--- config.mk ---
export PLATFORM = ihp-sg13g2
export DESIGN_NAME = fp_alu_add
export DESIGN_NICKNAME = d
export VERILOG_FILES = /design/src/rtl/fp_alu_add.sv
export SDC_FILE = /design/constraint.sdc
export NUM_CORES = 1
export LEC_CHECK = 0
export ABC_AREA = 0
export BUFFER_PORTS_ARGS = -buffer_cell sg13g2_buf_2
export CAP_MARGIN = 20
export CORE_UTILIZATION = 60
export CTS_BUF_LIST = sg13g2_buf_16
export DETAILED_ROUTE_END_ITERATION = 10
export PLACE_DENSITY = 0.76
export SLEW_MARGIN = 40
export SYNTH_ARGS = -nofsm -noshare
export SYNTH_HDL_FRONTEND = slang
export SYNTH_SLANG_ARGS = --single-unit
--- constraint.sdc ---
create_clock -name clk -period 13.09 [get_ports clk]
set_input_delay 0.6545 -clock clk [delete_from_list [all_inputs] [get_ports clk]]
set_output_delay 0.6545 -clock clk [all_outputs]
set_load 0.005 [all_outputs]
--- src/rtl/fp_alu_add.sv ---
// Binary32 adder: round-to-nearest-even, subnormal inputs/outputs flushed to zero, 1-cycle registered result.
// Define FPALU_ADD_OVERFLOW_EN to add the registered finite-overflow flag output.
module fp_alu_add (
  input  logic        clk,
  input  logic        rst_n,
  input  logic [31:0] a,
  input  logic [31:0] b,
  output logic [31:0] s
`ifdef FPALU_ADD_OVERFLOW_EN
  ,
  output logic        overflow
`endif
);

  localparam logic [31:0] QNAN = 32'h7FC0_0000;

  // Operand decode
  logic        sign_a, sign_b;
  logic [7:0]  exp_a, exp_b;
  logic [22:0] frac_a, frac_b;
  logic        zero_a, zero_b, inf_a, inf_b, nan_a, nan_b;

  assign sign_a = a[31];
  assign sign_b = b[31];
  assign exp_a  = a[30:23];
  assign exp_b  = b[30:23];
  assign frac_a = a[22:0];
  assign frac_b = b[22:0];
  assign zero_a = (exp_a == 8'h00);
  assign zero_b = (exp_b == 8'h00);
  assign inf_a  = (exp_a == 8'hFF) && (frac_a == 23'd0);
  assign inf_b  = (exp_b == 8'hFF) && (frac_b == 23'd0);
  assign nan_a  = (exp_a == 8'hFF) && (frac_a != 23'd0);
  assign nan_b  = (exp_b == 8'hFF) && (frac_b != 23'd0);

  logic        special;
  logic [31:0] special_res;

  // NOTE: every always_comb output gets a default first, so no path can infer a latch.
  always_comb begin
    special     = 1'b1;
    special_res = 32'h0000_0000;
    if (nan_a || nan_b || (inf_a && inf_b && (sign_a != sign_b))) special_res = QNAN;
    else if (inf_a)                                                 special_res = a;
    else if (inf_b)                                                 special_res = b;
    else if (zero_a && zero_b)                                      special_res = {sign_a & sign_b, 31'd0};
    else if (zero_a)                                                special_res = b;
    else if (zero_b)                                                special_res = a;
    else                                                            special     = 1'b0;
  end

  // Order by magnitude; ties pick A, which makes exact cancellation symmetric.
  logic        a_big;
  logic        sign_big;
  logic [7:0]  exp_big, exp_sml, exp_diff;
  logic [23:0] man_big, man_sml;

  assign a_big    = {exp_a, frac_a} >= {exp_b, frac_b};
  assign sign_big = a_big ? sign_a : sign_b;
  assign exp_big  = a_big ? exp_a  : exp_b;
  assign exp_sml  = a_big ? exp_b  : exp_a;
  assign man_big  = a_big ? {1'b1, frac_a} : {1'b1, frac_b};
  assign man_sml  = a_big ? {1'b1, frac_b} : {1'b1, frac_a};
  assign exp_diff = exp_big - exp_sml;

  // aligned = {24-bit significand, guard, round}; everything below folds into align_sticky.
  logic [49:0] shift_wide;
  logic [25:0] aligned;
  logic        align_sticky;

  always_comb begin
    shift_wide = {man_sml, 26'd0} >> exp_diff;
    if (exp_diff >= 8'd26) begin
      aligned      = 26'd0;
      align_sticky = 1'b1;
    end else begin
      aligned      = shift_wide[49:24];
      align_sticky = |shift_wide[23:0];
    end
  end

  logic        eff_sub;
  logic [26:0] sum_raw, diff_raw, pre_norm;
  logic        carry;

  assign eff_sub  = sign_a ^ sign_b;
  assign sum_raw  = {1'b0, man_big, 2'b00} + {1'b0, aligned};
  // Sticky takes part in the subtraction as a third low bit so the borrow keeps rounding exact.
  assign diff_raw = {man_big, 3'b000} - {aligned, align_sticky};

  // pre_norm = {24-bit significand, guard, round, sticky}
  always_comb begin
    carry    = 1'b0;
    pre_norm = {sum_raw[25:0], align_sticky};
    if (eff_sub) begin
      pre_norm = diff_raw;
    end else if (sum_raw[26]) begin
      carry    = 1'b1;
      pre_norm = {sum_raw[26:1], sum_raw[0] | align_sticky};
    end
  end

  logic        cancel;
  logic [4:0]  lzc;
  logic [26:0] norm;
  logic signed [9:0] exp_norm, exp_rnd;

  assign cancel = (pre_norm == 27'd0);

  always_comb begin
    lzc = 5'd0;
    for (int i = 0; i < 24; i++) begin
      if (pre_norm[3+i]) lzc = 5'(23 - i);
    end
  end

  assign norm     = pre_norm << lzc;
  assign exp_norm = {2'b00, exp_big} + {9'd0, carry} - {5'd0, lzc};

  logic        round_up;
  logic [24:0] man_rnd;
  logic [22:0] frac_rnd;

  assign round_up = norm[2] & (norm[1] | norm[0] | norm[3]);
  assign man_rnd  = {1'b0, norm[26:3]} + {24'd0, round_up};
  assign exp_rnd  = exp_norm + {9'd0, man_rnd[24]};
  assign frac_rnd = man_rnd[24] ? man_rnd[23:1] : man_rnd[22:0];

  logic [31:0] s_d, s_q;

  always_comb begin
    s_d = {sign_big, exp_rnd[7:0], frac_rnd};
    if (special)                    s_d = special_res;
    else if (cancel)                s_d = 32'h0000_0000;
    else if (exp_rnd >= 10'sd255)   s_d = {sign_big, 8'hFF, 23'd0};
    else if (exp_rnd <= 10'sd0)     s_d = {sign_big, 31'd0};
  end

  // NOTE: sequential state uses non-blocking assignments so every flop samples pre-edge values.
  always_ff @(posedge clk or negedge rst_n) begin
    if (!rst_n) s_q <= 32'h0000_0000;
    else        s_q <= s_d;
  end

  assign s = s_q;

`ifdef FPALU_ADD_OVERFLOW_EN
  logic overflow_d, overflow_q;

  assign overflow_d = !special && !cancel && (exp_rnd >= 10'sd255);

  always_ff @(posedge clk or negedge rst_n) begin
    if (!rst_n) overflow_q <= 1'b0;
    else        overflow_q <= overflow_d;
  end

  assign overflow = overflow_q;
`endif

endmodule

--- ihp-sg13g2_excerpts/config.mk ---
# Some lines of ihp-sg13g2/config.mk
# A value set with ?= is a default, which the design's own settings replace.
export DONT_USE_CELLS += \
sg13g2_lgcp_1 \
sg13g2_sighold \
sg13g2_slgcp_1 \
sg13g2_dfrbp_2
export IO_PLACER_V ?= Metal2
export IO_PLACER_H ?= Metal3
export CORE_MARGIN ?= 17.5
export PLACE_DENSITY ?= 0.65
export MIN_ROUTING_LAYER    ?= Metal2
export MAX_ROUTING_LAYER    ?= Metal5
--- ihp-sg13g2_excerpts/tech.lef ---
# Some lines of ihp-sg13g2/lef/sg13g2_tech.lef
LAYER Metal1
  TYPE ROUTING ;
  DIRECTION HORIZONTAL ;
  PITCH 0.42 ;
  WIDTH 0.16 ;
END Metal1
LAYER Metal2
  TYPE ROUTING ;
  DIRECTION VERTICAL ;
  PITCH 0.48 ;
  WIDTH 0.20 ;
END Metal2
LAYER Metal3
  TYPE ROUTING ;
  DIRECTION HORIZONTAL ;
  PITCH 0.42 ;
  WIDTH 0.20 ;
END Metal3
LAYER Metal4
  TYPE ROUTING ;
  DIRECTION VERTICAL ;
  PITCH 0.48 ;
  WIDTH 0.20 ;
END Metal4
LAYER Metal5
  TYPE ROUTING ;
  DIRECTION HORIZONTAL ;
  PITCH 0.42 ;
  WIDTH 0.20 ;
END Metal5
# Some lines of ihp-sg13g2/lef/sg13g2_stdcell.lef
SITE CoreSite
  CLASS CORE ;
  SIZE 0.48 BY 3.78 ;
END CoreSite
--- ihp-sg13g2_excerpts/setRC.tcl ---
# Some lines of ihp-sg13g2/setRC.tcl
# Resistance in kohm and capacitance in pF, per um of wire. Final timing uses extracted values instead.
set_layer_rc -layer Metal2 -resistance 2.53519E-03 -capacitance 1.69121E-04
set_layer_rc -layer Metal3 -resistance 1.54329E-03 -capacitance 1.82832E-04
set_layer_rc -layer Metal4 -resistance 6.31424E-04 -capacitance 1.66454E-04
set_layer_rc -layer Metal5 -resistance 6.84051E-04 -capacitance 8.57431E-05
set_wire_rc -signal -resistance 2.07259E-03 -capacitance 1.73072E-04
set_wire_rc -clock -resistance 2.48603E-03 -capacitance 1.44812E-04
--- ihp-sg13g2_excerpts/cells.lib ---
/* An excerpt, not the whole library; the values are those that the flow read. Cells: for some kinds
   of gate, the type with the most total area after synthesis (run 1). It also covers part of the
   worst setup path after synthesis (run 1). Delay tables are given for some arcs of that path.
   Where several tables fit an arc's edges, the slowest sets its delay; tables that set no delay on
   this path are left out. The other tables are samples, cut to their first index points. Other
   cells, attributes and tables are omitted. */
/* ihp-sg13g2/lib/sg13g2_stdcell_typ_1p20V_25C.lib */
library (sg13g2_stdcell_typ_1p20V_25C) {
  delay_model : table_lookup;
  capacitive_load_unit (1,pf);
  leakage_power_unit : "1pW";
  time_unit : "1ns";
  voltage_unit : "1V";
  nom_temperature : 25;
  nom_voltage : 1.2;
  operating_conditions (sg13g2_stdcell_typ_1p20V_25C) {
    process : 1;
    temperature : 25;
    voltage : 1.2;
  }
  power_lut_template (POWER_7x7ds1) {
    variable_1 : input_transition_time;
    variable_2 : total_output_net_capacitance;
  }
  lu_table_template (TIMING_DELAY_7x7ds1) {
    variable_1 : input_net_transition;
    variable_2 : total_output_net_capacitance;
  }
  cell (sg13g2_a21oi_1) {
    area : 9.072;
    cell_leakage_power : 114.477;
    pin (Y) {
      direction : "output";
      function : "!((A1*A2)+B1)";
    }
    pin (A1) {
      direction : "input";
      capacitance : 0.00301392;
      rise_capacitance : 0.00298592;
      fall_capacitance : 0.00304192;
    }
    pin (A2) {
      direction : "input";
      capacitance : 0.00304949;
      rise_capacitance : 0.00309582;
      fall_capacitance : 0.00300316;
    }
    pin (B1) {
      direction : "input";
      capacitance : 0.00287829;
      rise_capacitance : 0.0029488;
      fall_capacitance : 0.00280779;
    }
  }
  cell (sg13g2_a22oi_1) {
    area : 10.8486;
    pin (Y) {
      direction : "output";
      function : "!((A1*A2)+(B1*B2))";
      timing () {
        related_pin : "B2";
        timing_sense : negative_unate;
        timing_type : combinational;
        when : "(A1 * !A2)";
        cell_rise (TIMING_DELAY_7x7ds1) {
          index_1 ("0.0186, 0.0966, 0.174, 0.3294, 0.6408, 1.263, 2.5074");
          index_2 ("0.001, 0.0234, 0.039, 0.0648, 0.108, 0.18, 0.3");
          values ( \
            "0.0488768, 0.181292, 0.271338, 0.41983, 0.66821, 1.08206, 1.77091", \
            "0.0767183, 0.216653, 0.307048, 0.455959, 0.704842, 1.11851, 1.80894", \
            "0.0944001, 0.250369, 0.341671, 0.49049, 0.739276, 1.15394, 1.84245", \
            "0.118289, 0.310258, 0.410019, 0.563008, 0.81227, 1.22599, 1.91567", \
            "0.150558, 0.4019, 0.523683, 0.69707, 0.958837, 1.37604, 2.06512", \
            "0.191179, 0.527392, 0.684325, 0.902302, 1.20882, 1.66016, 2.35871", \
            "0.240286, 0.68933, 0.902984, 1.18863, 1.58235, 2.12844, 2.91052" \
          );
        }
      }
    }
    pin (A1) {
      direction : "input";
      capacitance : 0.00310361;
      rise_capacitance : 0.00308057;
      fall_capacitance : 0.00312665;
    }
    pin (A2) {
      direction : "input";
      capacitance : 0.00309569;
      rise_capacitance : 0.00314706;
      fall_capacitance : 0.00304433;
    }
    pin (B1) {
      direction : "input";
      capacitance : 0.00303787;
      rise_capacitance : 0.00317505;
      fall_capacitance : 0.0029007;
    }
    pin (B2) {
      direction : "input";
      capacitance : 0.00301539;
      rise_capacitance : 0.00307879;
      fall_capacitance : 0.002952;
    }
  }
  cell (sg13g2_dfrbpq_1) {
    area : 48.9888;
    cell_leakage_power : 510.516;
    pin (Q) {
      direction : "output";
      function : "IQ";
    }
    pin (CLK) {
      direction : "input";
      capacitance : 0.00276968;
      rise_capacitance : 0.00296935;
      fall_capacitance : 0.00253673;
    }
    pin (D) {
      direction : "input";
      capacitance : 0.00141962;
      rise_capacitance : 0.00140953;
      fall_capacitance : 0.00142972;
    }
    pin (RESET_B) {
      direction : "input";
      capacitance : 0.00508666;
      rise_capacitance : 0.00509659;
      fall_capacitance : 0.00507838;
    }
    ff (IQ,IQN) {
      clear : "RESET_B'";
      clocked_on : "CLK";
      next_state : "D";
    }
  }
  cell (sg13g2_nand2_1) {
    area : 7.2576;
    cell_leakage_power : 81.2456;
    pin (Y) {
      direction : "output";
      function : "!(A*B)";
    }
    pin (A) {
      direction : "input";
      capacitance : 0.00288593;
      rise_capacitance : 0.00292764;
      fall_capacitance : 0.00284422;
    }
    pin (B) {
      direction : "input";
      capacitance : 0.00297812;
      rise_capacitance : 0.00309603;
      fall_capacitance : 0.0028602;
    }
  }
  cell (sg13g2_o21ai_1) {
    area : 9.072;
    cell_leakage_power : 126.64;
    pin (Y) {
      direction : "output";
      function : "!((A1+A2)*B1)";
      internal_power () {
        related_pin : "B1";
        rise_power (POWER_7x7ds1) {
          index_1 ("0.0186, 0.0966");
          index_2 ("0.001, 0.0234");
          values ( \
            "0.00172614, 0.00224959", \
            "0.00156982, 0.00200902" \
          );
        }
      }
    }
    pin (A1) {
      direction : "input";
      capacitance : 0.00337155;
      rise_capacitance : 0.00346418;
      fall_capacitance : 0.00327892;
    }
    pin (A2) {
      direction : "input";
      capacitance : 0.0033406;
      rise_capacitance : 0.00352754;
      fall_capacitance : 0.00315366;
    }
    pin (B1) {
      direction : "input";
      capacitance : 0.00320963;
      rise_capacitance : 0.00329962;
      fall_capacitance : 0.00311964;
    }
  }
  cell (sg13g2_or2_1) {
    area : 9.072;
    pin (X) {
      direction : "output";
      function : "(A+B)";
      timing () {
        related_pin : "B";
        timing_sense : positive_unate;
        timing_type : combinational;
        cell_fall (TIMING_DELAY_7x7ds1) {
          index_1 ("0.0186, 0.0966, 0.174, 0.3294, 0.6408, 1.263, 2.5074");
          index_2 ("0.001, 0.0234, 0.039, 0.0648, 0.108, 0.18, 0.3");
          values ( \
            "0.0860163, 0.150795, 0.186651, 0.244755, 0.340859, 0.500857, 0.767174", \
            "0.117977, 0.183621, 0.219802, 0.277703, 0.373874, 0.533891, 0.800031", \
            "0.140645, 0.207804, 0.244218, 0.302437, 0.398807, 0.558768, 0.825166", \
            "0.173712, 0.24389, 0.280525, 0.338969, 0.435678, 0.595908, 0.862273", \
            "0.219241, 0.296161, 0.333912, 0.39195, 0.488291, 0.648049, 0.914875", \
            "0.278542, 0.368128, 0.406942, 0.465618, 0.561354, 0.720658, 0.987016", \
            "0.355177, 0.464747, 0.507278, 0.568846, 0.667107, 0.827075, 1.09223" \
          );
        }
      }
    }
    pin (A) {
      direction : "input";
      capacitance : 0.00246875;
      rise_capacitance : 0.0024593;
      fall_capacitance : 0.00247819;
    }
    pin (B) {
      direction : "input";
      capacitance : 0.00229712;
      rise_capacitance : 0.00234896;
      fall_capacitance : 0.00224527;
    }
  }
}
* Cells and area after synthesis (run 1), for the excerpt's cell types
Cells by type:
- o21ai_1 | count 234, total area 2122.8 um^2
- nand2_1 | count 252, total area 1828.9 um^2
- a21oi_1 | count 201, total area 1823.5 um^2
- dfrbpq_1 | count 32, total area 1567.6 um^2
- a22oi_1 | count 84, total area 911.3 um^2
- or2_1 | count 57, total area 517.1 um^2
- other types (37) | count 1768, total area 20250.5 um^2
- total | count 2628, total area 29021.8 um^2

* Cell delays on the worst setup path before layout (run 1)
No wires, ideal clock.
Start of the path: kind input port to flip-flop, input arrival 0.6545 ns
Arcs:
- buf_8 | arc A -> X, transitions fall -> fall, slew at the input 0.0000 ns, load capacitance 0.0235 pF, arc delay 0.0621 ns, arrival at the output 0.7166 ns
- xor2_1 | arc A -> X, transitions fall -> fall, slew at the input 0.0238 ns, load capacitance 0.0084 pF, arc delay 0.1100 ns, arrival at the output 0.8266 ns
- buf_8 | arc A -> X, transitions fall -> fall, slew at the input 0.0692 ns, load capacitance 0.0316 pF, arc delay 0.0980 ns, arrival at the output 0.9246 ns
- nor4_2 | arc A -> Y, transitions fall -> rise, slew at the input 0.0290 ns, load capacitance 0.0062 pF, arc delay 0.1455 ns, arrival at the output 1.0701 ns
- nand4_1 | arc C -> Y, transitions rise -> fall, slew at the input 0.1149 ns, load capacitance 0.0036 pF, arc delay 0.1300 ns, arrival at the output 1.2001 ns
- buf_4 | arc A -> X, transitions fall -> fall, slew at the input 0.0906 ns, load capacitance 0.0319 pF, arc delay 0.1187 ns, arrival at the output 1.3188 ns
- nor3_2 | arc B -> Y, transitions fall -> rise, slew at the input 0.0408 ns, load capacitance 0.0173 pF, arc delay 0.1450 ns, arrival at the output 1.4638 ns
- a221oi_1 | arc A1 -> Y, transitions rise -> fall, slew at the input 0.1464 ns, load capacitance 0.0036 pF, arc delay 0.1162 ns, arrival at the output 1.5799 ns
- buf_4 | arc A -> X, transitions fall -> fall, slew at the input 0.0904 ns, load capacitance 0.0336 pF, arc delay 0.1198 ns, arrival at the output 1.6998 ns
- and2_1 | arc B -> X, transitions fall -> fall, slew at the input 0.0420 ns, load capacitance 0.0036 pF, arc delay 0.0787 ns, arrival at the output 1.7785 ns
- buf_4 | arc A -> X, transitions fall -> fall, slew at the input 0.0233 ns, load capacitance 0.0255 pF, arc delay 0.0817 ns, arrival at the output 1.8602 ns
- a221oi_1 | arc A1 -> Y, transitions fall -> rise, slew at the input 0.0344 ns, load capacitance 0.0039 pF, arc delay 0.1382 ns, arrival at the output 1.9984 ns
- [... 34 more ...]
- buf_4 | arc A -> X, transitions rise -> rise, slew at the input 0.0307 ns, load capacitance 0.0237 pF, arc delay 0.0959 ns, arrival at the output 5.9327 ns
- nor4_1 | arc D -> Y, transitions rise -> fall, slew at the input 0.0411 ns, load capacitance 0.0030 pF, arc delay 0.0380 ns, arrival at the output 5.9708 ns
- nor4_1 | arc A -> Y, transitions fall -> rise, slew at the input 0.0351 ns, load capacitance 0.0062 pF, arc delay 0.1832 ns, arrival at the output 6.1540 ns
- nand4_1 | arc B -> Y, transitions rise -> fall, slew at the input 0.1665 ns, load capacitance 0.0050 pF, arc delay 0.1486 ns, arrival at the output 6.3026 ns
- mux2_1 | arc S -> X, transitions fall -> rise, slew at the input 0.1085 ns, load capacitance 0.0029 pF, arc delay 0.1579 ns, arrival at the output 6.4605 ns
- nand4_1 | arc A -> Y, transitions rise -> fall, slew at the input 0.0323 ns, load capacitance 0.0077 pF, arc delay 0.1157 ns, arrival at the output 6.5762 ns
- or3_1 | arc A -> X, transitions fall -> fall, slew at the input 0.1223 ns, load capacitance 0.0054 pF, arc delay 0.1810 ns, arrival at the output 6.7573 ns
- or2_1 | arc B -> X, transitions fall -> fall, slew at the input 0.0419 ns, load capacitance 0.0030 pF, arc delay 0.1012 ns, arrival at the output 6.8585 ns
- a22oi_1 | arc B2 -> Y, transitions fall -> rise, slew at the input 0.0282 ns, load capacitance 0.0039 pF, arc delay 0.0693 ns, arrival at the output 6.9278 ns
- buf_4 | arc A -> X, transitions rise -> rise, slew at the input 0.0732 ns, load capacitance 0.0416 pF, arc delay 0.1335 ns, arrival at the output 7.0614 ns
- buf_16 | arc A -> X, transitions rise -> rise, slew at the input 0.0592 ns, load capacitance 0.0346 pF, arc delay 0.0823 ns, arrival at the output 7.1437 ns
- o21ai_1 | arc A1 -> Y, transitions rise -> fall, slew at the input 0.0244 ns, load capacitance 0.0014 pF, arc delay 0.0502 ns, arrival at the output 7.1938 ns
End of the path: data arrival time 7.1938 ns, data required time 12.9654 ns, path slack 5.7716 ns

==> results of run 1 <==
[synth_stat cells, drive strengths merged]
| cell | n | area share |
|---|---|---|
| and2 | 108 | 0.034 |
| dlygate4sd2 | 1 | 0.00050 |
| or3 | 24 | 0.011 |
| mux4 | 35 | 0.046 |
| nor4 | 51 | 0.023 |
| nand4 | 52 | 0.020 |
| mux2 | 60 | 0.038 |
| dfrbpq | 32 | 0.054 |
| inv | 73 | 0.014 |
| o21ai | 234 | 0.073 |
| a21oi | 216 | 0.070 |
| xnor2 | 63 | 0.032 |
| a21o | 101 | 0.044 |
| nand2b | 66 | 0.021 |
| nand3 | 100 | 0.031 |
| nor2b | 43 | 0.014 |
| and3 | 43 | 0.019 |
| nand2 | 254 | 0.064 |
| or4 | 20 | 0.010 |
| or2 | 57 | 0.018 |
| and4 | 23 | 0.012 |
| nor2 | 198 | 0.050 |
| dlygate4sd1 | 1 | 0.00050 |
| nor3 | 89 | 0.030 |
| a22oi | 84 | 0.031 |
| xor2 | 28 | 0.014 |
| nand3b | 36 | 0.016 |
| a221oi | 112 | 0.056 |
| buf | 424 | 0.16 |
[worst min path at each step]
| stage | startpoint | endpoint | slack, ns | cells after the start |
|---|---|---|---|---|
| after floorplan | rst_n | s[0] | 0.75 | 0 |
| after global placement | rst_n | s[2] | 0.87 | 1 |
| after detailed placement | rst_n | s[0] | 0.86 | 1 |
| after CTS | rst_n | s[1] | 0.71 | 1 |
| after global routing | rst_n | s[31] | 0.71 | 1 |
| final | rst_n | s[0] | 0.72 | 1 |
[report_power, final]
part | switching, W | internal, W
Sequential | 0.00000803 | 0.000188
Clock | 0.0000343 | 0.0000996
Combinational | 0.000681 | 0.000376
[cell families (layout without fill, tap and decap cells)]
| family | Yosys count | count (layout) |
|---|---|---|
| AOI/OAI and AO/OA | 747 | 747 |
| xor gates and xnor gates | 91 | 91 |
| buffers and inverters | 499 | 349 |
| DFF | 32 | 32 |
| muxes | 95 | 95 |
| and+or+nand+nor | 1164 | 1164 |
[final cells by class]
class | instances | area [µm²]
Timing Repair Buffer | 267 | 2114
Sequential cell | 32 | 1568
Fill cell | 2786 | 20310
Multi-Input combinational cell | 2097 | 22460
Inverter | 73 | 397.4
Clock buffer | 9 | 408.2
[placed cells by master (no fill, tap or decap), types with 32 or more instances in the layout]
cell type and instances:
a21o_1 100, a21oi_1 201, a221oi_1 112, a22oi_1 84, and2_1 108, and3_1 41
buf_1 170, buf_2 97, dfrbpq_1 32, inv_1 73, mux2_1 59, mux4_1 35
nand2_1 252, nand2b_1 64, nand3_1 100, nand3b_1 36, nand4_1 52, nor2_1 194
nor2b_1 42, nor3_1 82, nor4_1 41, o21ai_1 234, or2_1 57, xnor2_1 63
[worst max-delay path: cells and delay by family]
family	cells	cell delay, ns
xor+xnor	3	1.15
compound gates	12	2.78
buf+inv	8	1.34
mux	3	0.60
simple gates	17	4.58
[routing by layer]
| metal | vias to the layer above | track usage | share of wire |
|---|---|---|---|
| Metal5 | - | 0 | 0.0098 |
| Metal4 | 114 | 0.03287 | 0.17 |
| Metal3 | 2043 | 0.2562 | 0.43 |
| Metal2 | 9500 | 0.4009 | 0.40 |
| Metal1 | 9002 | - | - |
[through the flow]
step / total power, W / cells
after detailed placement: 0.001201 / 2469
after global placement: 0.001183 / 2469
after CTS: 0.001343 / 2478
final: 0.001389 / 2478
after floorplan: 0.001024 / 2628
after global routing: 0.001458 / 2478
==> run summary, run 1 <==
outcome: complete, no violations
Pins Over Slew Limit: 0
Peak VDD IR: 1.512 mV
Mean Syn Cell Area: 11.04 µm²
cell mode on critical path: buf_1
Worst EP required: 13.12 ns
DR vias: 20660
Die ar.: 65000 µm²
Yosys cell types: 43
Crit. End Element: register
Critical path destination: s[20]
Final Hold Viols: 0
Largest register FFs: 32
simple-gate share of the synthesized area: 0.3697
Mapped Cells: 2628
H-tree Lvls: 3
# setup viols final: 0
Finished Cell Area: 26950 µm²
sequential share of the synthesized area: 0.05402
Num CTS Buffers: 9
post-synthesis mux area share: 0.08352
RSZ-0062 raised after global routing: false
pin count of the biggest net entering global routing: 9
Slowest-stage cell, CP: nand4_1
Worst Tran Pin Value: 0.7042 ns
die width: 254.9 µm
Synth Cell Area: 29020 µm²
total track usage: 0.1679
IO Port Bufs: 97
layout cell share with drive strength beyond 1: 0.06094
Routed WL per cell: 34.96 µm
# DRC: 0
CP max stage delay: 0.63 ns
Diodes inserted: 0
P_leak: 1380 nW
Avg Vias per Cell: 8.337
antenna-violating nets left: 0
wire length on Metal2: 34250 µm
Seq cells post-synth: 32
post_cts resized: 0
GP Congestion: 0.6695
I/O pins: 98
pwr dens: 51.53 nW/µm²
Max Buffers Root-to-Sink: 2
grt total ovfl: 0
Syn Nets: 2694
WL final: 86630 µm
tap cell count: 0
largest family of logic cells by synthesized area: simple AND/OR/NAND/NOR gates
postcts setup bufs: 0
pins over their fanout limit: 0
Critical Path AT: 11.11 ns
Synth warnings: 1
final net count: 2546
pre-CTS setup slack: 2.362 ns
setup tns final: 0 ns
first-pass GRT wire length: 128900 µm
hold crit path type: primary input to asynchronous set/reset pin
post-route minimum period: 11.08 ns
drt pass-1 iters: 5
core area: 47260 µm²
launch point of the worst path: b[23]
floorplan row count: 57
clk root buf: buf_16
post-DP HPWL: 73120 µm
compound-cell area share of the yosys netlist: 0.2752
period utilization: 0.8465
maxcap violations: 0
xor/xnor share of the synthesized area: 0.04551
hold slack: 0.7178 ns
CTS Hold Bufs: 0
Max Fanout on Critical Path: 8
CP startpoint kind: primary input
maximum clock frequency: 0.09025 GHz
Metal4 routed WL: 14460 µm
First DRT Iteration DRCs: 2401
CP Class: primary input to register
Setup WS post-layout: 2.009 ns
Final Util: 0.5702
die height: 254.9 µm
via count of the first global-routing pass: 18330
Metal3 Wirelength: 37070 µm
Rel. slew slack: 0.7191
initial antenna violation count: 0
initial core utilization: 0.6141
DP Area: 26540 µm²
CTS tree: done
Worst-path clk slew: 0.02 ns
Sink Count: 32
Layout Area Growth over Synthesis: -7.145%
(Power assumes the default switching activity.)
==> inputs of run 2 (changes only) <==
Settings changed: PLACE_DENSITY 0.76 to 0.79.
Clock period 13.09 ns to 10.03 ns, I/O delays scaled along.
==> run summary, run 2 (same netlist as run 1, synthesis figures left out) <==
outcome: complete, no violations
Sink Count: 32 (unchanged)
floorplan row count: 57 (unchanged)
Layout Area Growth over Synthesis: -5.476%
Worst Tran Pin Value: 0.6199 ns (-0.08430 ns)
grt total ovfl: 0 (unchanged)
pwr dens: 67.40 nW/µm² (+31%)
Max Buffers Root-to-Sink: 2 (unchanged)
Slowest-stage cell, CP: xnor2_1
post-route non-filler standard cell count: 2535 (+2.3%)
final net count: 2603 (+2.2%)
P_leak: 1361 nW (-1.4%)
pin count of the biggest net entering global routing: 9 (unchanged)
post-DP HPWL: 74080 µm (+1.3%)
Rel. slew slack: 0.7528 (+0.03362)
Filler cells: 2738 (-1.7%)
wire length on Metal2: 33780 µm (-1.4%)
Crit. End Element: register
Diodes inserted: 0 (unchanged)
maxcap violations: 0 (unchanged)
Num CTS Buffers: 9 (unchanged)
initial core utilization: 0.6141 (unchanged)
CP startpoint kind: primary input
# DRC: 0 (unchanged)
pins over their fanout limit: 0 (unchanged)
antenna-violating nets left: 0 (unchanged)
Metal4 routed WL: 16970 µm (+17%)
Placed Instances: 2484 (+0.61%)
Avg Vias per Cell: 8.391 (+0.65%)
Peak VDD IR: 2.215 mV (+46%)
Pins Over Slew Limit: 0 (unchanged)
clk root buf: buf_16
# setup viols final: 0 (unchanged)
CTS tree: done
Routed WL per cell: 35.02 µm (+0.19%)
Worst EP required: 10.06 ns (-3.06 ns)
post-route minimum period: 9.674 ns
period utilization: 0.9645
drt pass-1 iters: 5 (unchanged)
Top Layer Used: Metal5
initial antenna violation count: 0 (unchanged)
core area: 47260 µm² (unchanged)
CTS Hold Bufs: 0 (unchanged)
first-pass GRT wire length: 129700 µm (+0.60%)
GP Congestion: 0.6681 (-0.21%)
hold crit path type: primary input to asynchronous set/reset pin
Critical Path AT: 9.70 ns (-1.41 ns)
Metal3 Wirelength: 37000 µm (-0.19%)
commonest cells after routing, fill and taps aside: 250 x nand2_1, 234 x o21ai_1, 215 x buf_1
Worst-path clk slew: 0.02 ns (about the same)
total track usage: 0.1692 (+0.001266)
Max Fanout on Critical Path: 8 (unchanged)
I/O pins: 98 (unchanged)
IO Port Bufs: 97 (unchanged)
Final Hold Viols: 0 (unchanged)
First DRT Iteration DRCs: 3016 (+26%)
DR vias: 21270 (+3.0%)
WL final: 88790 µm (+2.5%)
most common cell after layout, fill and taps aside: nand2_1
tap cell count: 0 (unchanged)
cell mode on critical path: o21ai_1
Final Util: 0.5805 (+0.01025)
die height: 254.9 µm (unchanged)
via count of the first global-routing pass: 18450 (+0.64%)
layout cell share with drive strength beyond 1: 0.06627 (+0.005336)
Largest register FFs: 32 (unchanged)
maximum clock frequency: 0.1034 GHz
die width: 254.9 µm (unchanged)
CP Class: primary input to register
Die ar.: 65000 µm² (unchanged)
CP max stage delay: 0.42 ns (-0.21 ns)
H-tree Lvls: 3 (unchanged)
[run 2: through the flow]
stage          hold WS [ns]  worst slack, ns  power, W  instance area (µm²)  TNS (ns)
6_report             0.5764           0.3559  0.001849                27440         0
3_5_place_dp         0.7236           0.2465  0.001581                26660         0
5_1_grt              0.5699         -0.03333  0.001930                27440   -0.1347
4_1_cts              0.5617           0.3695  0.001766                27070         0
3_3_place_gp         0.7247           0.6909  0.001550                26660         0
2_1_floorplan        0.5985            2.865  0.001336                29030         0
[run 2: final cells by class]
class,instances,area [µm²],share of cell area
multi-input combinational,2097,22490,0.8198
inverter,73,397.4,0.01448
sequential,32,1568,0.05714
clock buffer,9,408.2,0.01488
timing repair buffer,324,2571,0.09371
[run 2: path summary, 6_finish.rpt]
kind                       start    end  depth (start not counted)
max                        a[25]  s[19]                         44
min                        rst_n  s[15]                          1
min in group clk           b[27]  s[27]                          3
max in group asynchronous  rst_n   s[8]                          2
[run 2: routing by layer]
metal / vias up / global-route usage
Metal3: 2375 / 0.2537
Metal1: 9120 / -
Metal2: 9618 / 0.3985
Metal4: 159 / 0.04227
Metal5: - / 0.001490
[run 2: critical path: cells and delay by family]
| family | cells | cell delay [ns] |
|---|---|---|
| and+or+nand+nor | 18 | 3.60 |
| AOI/OAI and AO/OA | 14 | 3.32 |
| buffers and inverters | 7 | 0.97 |
| xor gates and xnor gates | 3 | 0.89 |
| muxes | 2 | 0.44 |
[run 2: repair_timing]
item                                    CTS  global route
endpoints found under the setup margin    0            29
setup buffers                             0            42
gates resized for setup                   0             5
[run 2: power by group]
part | switching, W | total [W] | internal (W)
clock | 0.0000441 | 0.000175 | 0.000130
combinational | 0.000909 | 0.00142 | 0.000510
sequential | 0.00000985 | 0.000256 | 0.000246
total | 0.000963 | 0.00185 | 0.000885
==> inputs of run 3 (changes only) <==
Settings changed: HOLD_SLACK_MARGIN from default to 0.03, MAX_ROUTING_LAYER from default to Metal4, REMOVE_ABC_BUFFERS from default to 1.
==> run summary, run 3 (same netlist as run 1, synthesis figures left out) <==
outcome: complete, no violations
core area: 47260 µm² (unchanged)
drt pass-1 iters: 5 (unchanged)
post-route non-filler standard cell count: 2503 (-1.3%)
Max Buffers Root-to-Sink: 2 (unchanged)
I/O pins: 98 (unchanged)
CTS Hold Bufs: 0 (unchanged)
Num CTS Buffers: 9 (unchanged)
die width: 254.9 µm (unchanged)
final net count: 2571 (-1.2%)
Avg Vias per Cell: 8.233 (-1.9%)
maxcap violations: 0 (unchanged)
period utilization: 0.9587 (-0.005813)
layout cell share with drive strength beyond 1: 0.06272 (-0.003547)
Largest register FFs: 32 (unchanged)
First DRT Iteration DRCs: 2900 (-3.8%)
Peak VDD IR: 1.132 mV (-49%)
H-tree Lvls: 3 (unchanged)
Pins Over Slew Limit: 0 (unchanged)
post-DP HPWL: 71960 µm (-2.9%)
pwr dens: 66.07 nW/µm² (-2.0%)
Routed WL per cell: 34.02 µm (-2.9%)
WP buf/inv: 11 (+4)
GP Congestion: 0.8615 (+29%)
hold slack: 0.5294 ns (-0.04697 ns)
# DRC: 0 (unchanged)
antenna-violating nets left: 0 (unchanged)
cell mode on critical path: buf_1
tap cell count: 0 (unchanged)
Tot Pwr: 0.001795 W (-2.9%)
Slowest-stage cell, CP: a221oi_1
DR vias: 20610 (-3.1%)
Max Fanout on Critical Path: 8 (unchanged)
hold crit path type: primary input to asynchronous set/reset pin
first-pass GRT wire length: 128500 µm (-0.88%)
most common cell after layout, fill and taps aside: nand2_1
Crit. End Element: register
commonest cells after routing, fill and taps aside: 252 x nand2_1, 234 x o21ai_1, 198 x a21oi_1
Rel. slew slack: 0.7137 (-0.03903)
floorplan row count: 57 (unchanged)
grt total ovfl: 0 (unchanged)
Layout Area Growth over Synthesis: -6.407%
post-route minimum period: 9.616 ns (-0.05830 ns)
P_leak: 1367 nW (+0.42%)
maximum clock frequency: 0.1040 GHz (+0.61%)
initial core utilization: 0.6141 (unchanged)
family with the most delay on the worst path: simple AND/OR/NAND/NOR gates
Sink Count: 32 (unchanged)
RSZ-0062 raised after global routing: false
total track usage: 0.2294 (+0.06023)
WL final: 85150 µm (-4.1%)
die height: 254.9 µm (unchanged)
CP startpoint kind: primary input
Critical Path AT: 9.65 ns (-0.05 ns)
clk root buf: buf_16
Worst-path clk slew: 0.02 ns (about the same)
Placed Instances: 2484 (unchanged)
setup tns final: 0 ns (unchanged)
Worst EP required: 10.06 ns (about the same)
IO Port Bufs: 97 (unchanged)
Die ar.: 65000 µm² (unchanged)
CP max stage delay: 0.43 ns (about the same)
initial antenna violation count: 0 (unchanged)
Diodes inserted: 0 (unchanged)
Worst Tran Pin Value: 0.7178 ns (+0.09785 ns)
Final Hold Viols: 0 (unchanged)
CP Class: primary input to register
CTS tree: done
pin count of the biggest net entering global routing: 9 (unchanged)
# setup viols final: 0 (unchanged)
via count of the first global-routing pass: 18350 (-0.53%)
pins over their fanout limit: 0 (unchanged)
run 3: stage by stage:
step	setup slack, ns	util	cell area, µm²
after floorplan	-2.095	-	24430
after CTS	0.6578	0.5726	27060
after detailed placement	0.5152	0.5639	26650
final	0.4142	0.5748	27170
after global placement	0.8892	0.5639	26650
after global routing	0.008344	0.5748	27170
run 3: report_power, final:
part / switching (W) / internal, W
Sequential: 0.00000815 / 0.000246
Clock: 0.0000429 / 0.000130
Combinational: 0.000868 / 0.000498
Total: 0.000919 / 0.000874
run 3: layer usage:
metal	wire (µm)	track usage	up-vias
Metal1	-	-	9054
Metal2	32140	0.3922	9351
Metal3	37990	0.2602	2202
Metal4	15020	0.02747	0
Metal5	0	-	-
run 3: worst max-delay path by stage:
stage                from    end  slack (ns)  cells after the start
finish              a[29]  s[12]        0.41                     47
global placement     a[8]   s[4]        0.89                     48
global route        b[25]  s[17]       0.008                     47
detailed placement  a[29]  s[12]        0.52                     50
CTS                 a[29]  s[12]        0.66                     50
floorplan           b[23]  s[10]       -2.10                     35
run 3: cell type report:
class | count | area (µm²)
multi-input combinational | 2097 | 22480
fill | 2802 | 20100
timing repair buffer | 292 | 2312
sequential | 32 | 1568
clock buffer | 9 | 408.2
inverter | 73 | 397.4
run 3: repair_timing:
action,in CTS,in global routing
hold endpoints to repair,0,0
gates resized for setup,0,3
setup buffers,0,10
endpoints found under the setup margin,0,29
